--- src/rtl/sw_input_pkg.sv ---
// sw_input_pkg: shared types and register map for the switch input block.
// Build option: SW_DEBOUNCE_EN selects the debounce FSM in sw_debounce.
package sw_input_pkg;

    // Data word returned on the load path and carried by the switch bank
    typedef logic [31:0] sw_data_t;

    // Debounce FSM states
    typedef enum logic [0:0] {
        ST_STABLE   = 1'b0,
        ST_SETTLING = 1'b1
    } sw_state_e;

    // Register offsets inside the 16-byte MMIO window (bits [1:0] ignored)
    localparam logic [3:0] OFS_SW   = 4'h0;
    localparam logic [3:0] OFS_CHG  = 4'h4;
    localparam logic [3:0] OFS_RSV0 = 4'h8;
    localparam logic [3:0] OFS_RSV1 = 4'hC;

    // Window hit test; the base is expected to be 16-byte aligned
    function automatic logic sw_in_window(input logic [31:0] addr,
                                          input logic [31:0] base);
        return (addr[31:4] == base[31:4]);
    endfunction

    // Word-aligned register offset of an address inside the window
    function automatic logic [3:0] sw_word_ofs(input logic [31:0] addr);
        return {addr[3:2], 2'b00};
    endfunction

endpackage

--- src/rtl/sw_debounce.sv ---
// sw_debounce: 2-flop synchronizer followed by a settle-count debouncer.
// Build option: SW_DEBOUNCE_EN compiles in the STABLE/SETTLING FSM; without it
// the synchronized value is forwarded directly and DEBOUNCE_CYCLES is unused.
module sw_debounce
    import sw_input_pkg::*;
#(
    parameter int unsigned DEBOUNCE_CYCLES = 16
) (
    input  logic      i_clk,
    input  logic      i_reset,
    input  sw_data_t  i_io_sw,
    output sw_data_t  o_sw_stable,
    output logic      o_sw_changed
);

    // Parameter sanity: the settle counter is 16 bits wide
    if (DEBOUNCE_CYCLES < 2 || DEBOUNCE_CYCLES > 65535) begin : g_cfg_err
        $error("sw_debounce: DEBOUNCE_CYCLES out of range 2..65535");
    end

    sw_data_t r_sync1;
    sw_data_t r_sync2;
    sw_data_t r_sw_stable;
    logic     r_sw_changed;

    // Two-stage synchronizer for the asynchronous switch pins
    always_ff @(posedge i_clk) begin
        if (i_reset) begin
            r_sync1 <= '0;
            r_sync2 <= '0;
        end else begin
            r_sync1 <= i_io_sw;
            r_sync2 <= r_sync1;
        end
    end

`ifdef SW_DEBOUNCE_EN
    localparam logic [15:0] CNT_LAST = 16'(DEBOUNCE_CYCLES - 1);

    sw_state_e   r_state;
    sw_data_t    r_cand;
    logic [15:0] r_cnt;

    // Debounce FSM: any difference restarts settling on the new candidate;
    // the candidate is published once it has held for DEBOUNCE_CYCLES edges.
    // Publishing an unchanged value is suppressed so no spurious pulse occurs.
    always_ff @(posedge i_clk) begin
        if (i_reset) begin
            r_state      <= ST_STABLE;
            r_cand       <= '0;
            r_cnt        <= '0;
            r_sw_stable  <= '0;
            r_sw_changed <= 1'b0;
        end else begin
            r_sw_changed <= 1'b0;
            if (r_sync2 != r_cand) begin
                r_cand  <= r_sync2;
                r_cnt   <= '0;
                r_state <= ST_SETTLING;
            end else if (r_state == ST_SETTLING) begin
                r_cnt <= r_cnt + 16'd1;
                if (r_cnt == CNT_LAST) begin
                    r_state <= ST_STABLE;
                    if (r_cand != r_sw_stable) begin
                        r_sw_stable  <= r_cand;
                        r_sw_changed <= 1'b1;
                    end
                end
            end
        end
    end
`else
    // Pass-through: publish the synchronized value every cycle
    always_ff @(posedge i_clk) begin
        if (i_reset) begin
            r_sw_stable  <= '0;
            r_sw_changed <= 1'b0;
        end else begin
            r_sw_stable  <= r_sync2;
            r_sw_changed <= (r_sync2 != r_sw_stable);
        end
    end
`endif

    assign o_sw_stable  = r_sw_stable;
    assign o_sw_changed = r_sw_changed;

endmodule

--- src/rtl/sw_input_ctrl.sv ---
// sw_input_ctrl: debounced switch bank exposed through a 16-byte load window.
//   +0x0 debounced switch value, +0x4 sticky change flag (clear on read),
//   +0x8/+0xC read as zero. Loads answer one cycle after the strobe.
// Build option: SW_DEBOUNCE_EN enables the debounce FSM inside sw_debounce.
module sw_input_ctrl
    import sw_input_pkg::*;
#(
    parameter int unsigned DEBOUNCE_CYCLES = 16,
    parameter logic [31:0] SW_BASE_ADDR    = 32'h1001_0000
) (
    input  logic        i_clk,
    input  logic        i_reset,
    input  logic [31:0] i_io_sw,
    input  logic        i_lsu_rd,
    input  logic [31:0] i_lsu_addr,
    output logic [31:0] o_ld_data,
    output logic        o_ld_vld,
    output logic [31:0] o_sw_stable,
    output logic        o_sw_changed
);

    sw_data_t   w_sw_stable;
    logic       w_sw_changed;
    logic       w_hit;
    logic [3:0] w_ofs;
    logic       w_clr;
    sw_data_t   w_rd_data;
    logic       w_unused_addr_lo;

    logic       r_chg_flag;
    logic       r_ld_vld;
    sw_data_t   r_ld_data;

    sw_debounce #(
        .DEBOUNCE_CYCLES (DEBOUNCE_CYCLES)
    ) u_debounce (
        .i_clk        (i_clk),
        .i_reset      (i_reset),
        .i_io_sw      (i_io_sw),
        .o_sw_stable  (w_sw_stable),
        .o_sw_changed (w_sw_changed)
    );

    // Byte-lane bits do not select a register
    assign w_unused_addr_lo = ^i_lsu_addr[1:0];

    assign w_hit = i_lsu_rd && sw_in_window(i_lsu_addr, SW_BASE_ADDR);
    assign w_ofs = sw_word_ofs(i_lsu_addr);
    assign w_clr = w_hit && (w_ofs == OFS_CHG);

    // Register read mux; the flag is returned as it was before this read clears it
    always_comb begin
        w_rd_data = '0;
        case (w_ofs)
            OFS_SW:  w_rd_data = w_sw_stable;
            OFS_CHG: w_rd_data = {31'b0, r_chg_flag};
            default: w_rd_data = '0;
        endcase
    end

    // Sticky change flag: a set arriving with a clear wins
    always_ff @(posedge i_clk) begin
        if (i_reset) begin
            r_chg_flag <= 1'b0;
        end else if (w_sw_changed) begin
            r_chg_flag <= 1'b1;
        end else if (w_clr) begin
            r_chg_flag <= 1'b0;
        end
    end

    // Load response register: one-cycle latency, data forced to zero when idle
    always_ff @(posedge i_clk) begin
        if (i_reset) begin
            r_ld_vld  <= 1'b0;
            r_ld_data <= '0;
        end else begin
            r_ld_vld  <= w_hit;
            r_ld_data <= w_hit ? w_rd_data : '0;
        end
    end

    assign o_ld_vld     = r_ld_vld;
    assign o_ld_data    = r_ld_data;
    assign o_sw_stable  = w_sw_stable;
    assign o_sw_changed = w_sw_changed;

endmodule

--- config.mk ---
export PLATFORM = ihp-sg13g2
export DESIGN_NAME = sw_input_ctrl
export DESIGN_NICKNAME = d
export VERILOG_FILES = /design/src/rtl/sw_input_pkg.sv /design/src/rtl/sw_debounce.sv /design/src/rtl/sw_input_ctrl.sv
export SDC_FILE = /design/constraint.sdc
export NUM_CORES = 1
export LEC_CHECK = 0
export ABC_CLOCK_PERIOD_IN_PS = 1800
export BUFFER_PORTS_ARGS = -buffer_cell sg13g2_buf_4
export CORE_UTILIZATION = 35
export DETAILED_ROUTE_END_ITERATION = 6
export GPL_TIMING_DRIVEN = 0
export SYNTH_ARGS = -nofsm -noshare
export SYNTH_HDL_FRONTEND = slang
export SYNTH_SLANG_ARGS = --single-unit
export TNS_END_PERCENT = 10
--- constraint.sdc ---
create_clock -name i_clk -period 1.8 [get_ports i_clk]
set_input_delay 0.36 -clock i_clk [delete_from_list [all_inputs] [get_ports i_clk]]
set_output_delay 0.36 -clock i_clk [all_outputs]
set_load 0.1 [all_outputs]
==> results.cfg, run 1 <==
[setup_path]
cp-start-kind = primary input
cp-end-kind = register
crit_fanout = 8
cp-startpoint = i_lsu_addr[6]
rr_startpoint = u_debounce.o_sw_stable[3]
critPathArrivalTime_ns = 1.46
required_ns = 2.01
worstSetupPathType = primary input to register

[drt]
ant_nets = 0
metal2_length_um = 9360
metal4_length_um = 70
wl_per_cell_um = 23.0
finalWirelength_um = 16300
num_vias = 3215
dr_wl_metal3_um = 6890
viasPerCell = 4.53
first_pass_iters = 4
drt_iter0_markers = 78
drcViolationCount = 0

[clock_network]
cts_tree = done
clk_latency_ns = 0.37
cts_buffer_depth = 3
clk_pin_slew_ns = 0.02
ctsResizeCount = 0
cts_post_setup_buffers_inserted = 0
clock-sinks = 131
holdBufCountCts = 0
htreeDepth = 5
cts_root_buf = buf_8
numCtsBuffers = 49

[floorplan]
die_x_um = 197
core_area_mm2 = 0.0256
taps = 0
start_util = 0.358
die_y_um = 197
io_pins = 133
placementRows = 42
die-area_mm2 = 0.0388

[final_layout]
diodes = 0
drive_gt1_frac = 0.297
stdcell_area_mm2 = 0.0136
fin_nets = 776
instances_no_fill = 710
area_growth_syn_to_layout_pct = 48.7

[pwr]
total_power_w = 0.00807
powerDensity_mw_per_mm2 = 592
p_leak_nw = 854
max-vdd-ir-drop_uv = 4580

[global_route]
overflow = 0
grt_pass1_wl_um = 24900
grt_max_degree = 17
grt_pass1_vias = 3596
antenna_found_initial = 0
grt_use_total = 0.0578

[timing]
setup_viol = 0
finalSetupTns_ns = 0
tightest_slew_ns = 0.258
slew_violations = 0
period_minus_slack_ns = 1.25
drv_fanout = 1
min_period_over_period = 0.695
fmax_ghz = 0.799
worst_clock_skew_ns = 0.0169
hold_viol_final = 0
rsz0062_at_grt = no
max_slew_margin = 0.897

[outcome]
outcome = complete, but fails checks
failed_checks = max-fanout violations

[logic_synthesis]
synth-simple-area-share = 0.201
synth_compound_gate_area_share = 0.00396
synthXorXnorAreaFrac = 0.0506
synth_top_area_share = 0.700
synth_mux_area_frac = 0
synth.distinct_cells = 20
synth.most_common_cell = dfrbpq_1
synth_comb_area_leader = simple AND/OR/NAND/NOR gates
yosysTopAreaCell = dfrbpq_1
synthCells = 380
syn_area_mm2 = 0.00917
ys_ff_latch = 131
yosys_warnings = 1
yosysSeqAreaShare = 0.700
synth_ff_type = dfrbpq_1
postSynthAreaPerCell_um2 = 24.1
yosys-top-cells-area = dfrbpq_1 70%, nor2b_1 9.5%, nor4_2 7.1%
synth_common_cells = 131 x dfrbpq_1, 96 x nor2b_1, 33 x inv_1

[placement]
numPlacedInstances = 658
io_buffers = 128
gp_congestion = 0.531
placed_cell_area_mm2 = 0.0121
hpwl_um = 13200

[flow_run]
maxCapViolations = 0

[worst_hold_path]
hold_class = primary input to register
hold_start = i_io_sw[19]
[critical path, cell delays in order]
cell     delay [ns]
buf_4          0.06
or2_1          0.10
nor4_1         0.23
nand4_1        0.17
buf_4          0.13
buf_8          0.08
buf_1          0.18
nor4_2         0.16
[path summary, 6_finish.rpt]
kind / cells after the start / slack (ns) / to
worst max register to register: 4 / 0.80 / u_debounce.o_sw_changed
worst max-delay path: 8 / 0.55 / o_ld_data[27]
worst min-delay path: 2 / 0.15 / u_debounce.r_sync1[19]
worst min register to register: 1 / 0.25 / u_debounce.r_sync2[13]
[metal layers]
layer | share of wire | GRT usage | up-vias
Metal1 | - | - | 1869
Metal2 | 0.57 | 0.152 | 1334
Metal3 | 0.42 | 0.0868 | 12
Metal4 | 0.0043 | 0 | 0
Metal5 | 0 | 0 | -
[sequential cells by signal, summed over array words and instances (netlist names)]
name / count
o_ld_data: 32
u_debounce.o_sw_stable: 32
u_debounce.r_sync1: 32
u_debounce.r_sync2: 32
o_ld_vld: 1
r_chg_flag: 1
u_debounce.o_sw_changed: 1
[placed cells by master, fill, tap and decap left out]
cell      count
nor4_2       30
xnor2_1      32
nor2_1        1
o21ai_1       1
buf_4       129
buf_1        39
buf_16       16
inv_1        36
buf_8        36
nor2b_1      96
a21oi_1       3
and4_1        1
nor4_1        6
and2_1        1
nand2b_1      3
or2_1         3
or4_1         3
nand4_1       9
tiehi       131
dfrbpq_1    131
nor3_1        3
[through the flow]
stage	worst slack (ns)	utilization	hold slack, ns
global route	0.480	0.533	0.119
detailed placement	0.150	0.473	0.249
global placement	0.360	0.468	0.249
CTS	0.521	0.533	0.131
floorplan	0.537	-	0.246
finish	0.549	0.533	0.147
[layout make-up]
class | count | area, um^2
fill | 1381 | 12000
clock buffer | 49 | 1500
multi-input combinational | 192 | 2340
sequential | 131 | 6420
timing repair buffer | 148 | 2000
tie | 131 | 951
inverter | 33 | 180
buffer | 23 | 223
clock inverter | 3 | 16.3
[power breakdown]
group          switching [W]  internal, W
registers          0.0000283      0.00403
logic               0.000188     0.000158
clock network        0.00102      0.00263
total                0.00124      0.00683
[cell families (layout without fill, tap and decap cells)]
| kind of cell | after synthesis | count (layout) |
|---|---|---|
| and+or+nand+nor | 156 | 156 |
| AOI/OAI and AO/OA | 4 | 4 |
| DFF | 131 | 131 |
| buffers and inverters | 56 | 256 |
| other | 1 | 131 |
| xor gates and xnor gates | 32 | 32 |
(Power assumes the default switching activity.)
==> inputs of run 2 (changes only) <==
ABC_CLOCK_PERIOD_IN_PS = 1200   (was 1800)
clock period = 1.2 ns   (was 1.8 ns; I/O delays follow)
==> run 2 against run 1 <==
Net effect: the flow still finishes with violations (max-fanout violations); worst hold slack got worse by 0.12 ns; register-to-register slack got worse by 0.60 ns; sequential power increased by 50%; utilization increased by 0.17 points; clock skew about the same; via count increased by 0.16%; clock-buffer cell count unchanged; die area unchanged; clock power increased by 50%; final area increased by 0.32%; critical path type unchanged; largest power group unchanged.
==> results.cfg, run 2 (synthesized netlist as in run 1, its figures left out) <==
[global_route]
grt_use_metal3 = 0.0868
grt_use_total = 0.0578
antenna_found_initial = 0
grt_pass1_wl_um = 24900
grt_max_degree = 17
grt_util_metal2 = 0.152
grtUsagemetal4 = 0
grt_pass1_vias = 3596
grt_most_used_layer = Metal2
overflow = 0

[timing]
rsz0062_at_grt = no
slew_violations = 0
period_minus_slack_ns = 1.13
min_period_over_period = 0.940
hold_viol_final = 0
max_slew_margin = 0.899
tightest_slew_ns = 0.254
fin_hold_ws_ns = 0.0280
worst_clock_skew_ns = 0.0164
finalSetupTns_ns = 0
setup_viol = 0
fmax_ghz = 0.886
drv_fanout = 1

[pwr]
powerDensity_mw_per_mm2 = 885
max-vdd-ir-drop_uv = 6870
p_leak_nw = 852
total_power_w = 0.0121

[drt]
num_vias = 3220
ant_nets = 0
metal4_length_um = 68
first_pass_iters = 4
drcViolationCount = 0
dr_wl_metal3_um = 6850
drt_iter0_markers = 89
metal2_length_um = 9460
wl_per_cell_um = 23.0
viasPerCell = 4.52
finalWirelength_um = 16400

[clock_network]
cts_post_setup_buffers_inserted = 0
clk_pin_slew_ns = 0.02
clk_latency_ns = 0.37
cts_buffer_depth = 3
numCtsBuffers = 49
cts_tree = done
clock-sinks = 131
htreeDepth = 5
cts_root_buf = buf_8

[outcome]
failed_checks = max-fanout violations
outcome = complete, but fails checks

[final_layout]
drive_gt1_frac = 0.298
final_cell_mix = 131 x dfrbpq_1, 131 x tiehi, 129 x buf_4, 96 x nor2b_1, 39 x buf_1
diodes = 0
final_core_util = 0.534
area_growth_syn_to_layout_pct = 49.2
fin_nets = 778

[floorplan]
core_area_mm2 = 0.0256
taps = 0
io_pins = 133
die_y_um = 197
die-area_mm2 = 0.0388
start_util = 0.358
die_x_um = 197
placementRows = 42

[setup_path]
required_ns = 1.41
cp-start-kind = primary input
critPathArrivalTime_ns = 1.34
crit_fanout = 8
worstSetupPathType = primary input to register
cp-end-kind = register

[placement]
gp_congestion = 0.531
io_buffers = 128
hpwl_um = 13200

[flow_run]
maxCapViolations = 0

[worst_hold_path]
hold_class = primary input to register
[run 2: cell count changes in the layout (fill, tap and decap cells not counted), sizes merged]
| cell | change |
|---|---|
| dlygate4sd3 | +2 |
[run 2: area by class of cell]
class / instances / area, um^2
tie: 131 / 951
buffer: 23 / 223
fill: 1379 / 11900
inverter: 33 / 180
clock buffer: 49 / 1500
clock inverter: 3 / 16.3
sequential: 131 / 6420
timing repair buffer: 150 / 2040
multi-input combinational: 192 / 2360
[run 2: per-stage QoR]
stage	area, um^2	instances	setup slack [ns]
finish	13700	712	0.0715
global placement	12000	638	-0.120
global route	13700	712	0.00489
floorplan	10100	510	0.0574
detailed placement	12100	658	-0.330
CTS	13600	710	0.0411
[run 2: where the power goes]
group / internal, W / switching (W)
Sequential: 0.00605 / 0.0000425
Combinational: 0.000241 / 0.000283
Clock: 0.00395 / 0.00154
Total: 0.0102 / 0.00186
[run 2: timing repair]
action / in CTS / in global routing
hold buffers: 0 / 2
setup endpoints to repair: 0 / 1
endpoints found under the hold margin: 0 / 2
gates resized for setup: 0 / 1
[run 2: per-layer routing]
layer / part of all wire / vias up
Metal1: - / 1876
Metal2: 0.58 / 1334
Metal3: 0.42 / 10
Metal4: 0.0042 / 0
Metal5: 0 / -
[run 2: path summary, 6_finish.rpt]
kind / end / slack [ns] / start / depth (start not counted)
worst min-delay path: u_debounce.r_sync1[14] / 0.03 / i_io_sw[14] / 2
worst min register to register: u_debounce.r_sync2[13] / 0.25 / u_debounce.r_sync1[13] / 1
worst max register to register: u_debounce.o_sw_changed / 0.20 / u_debounce.o_sw_stable[3] / 4
worst max-delay path: o_ld_data[27] / 0.07 / i_lsu_addr[22] / 8
[run 2: critical path, cell delays in order]
cell	delay (ns)
buf_4	0.06
or4_1	0.21
nor4_2	0.14
nand4_1	0.14
buf_4	0.13
buf_8	0.08
buf_1	0.18
nor4_2	0.16
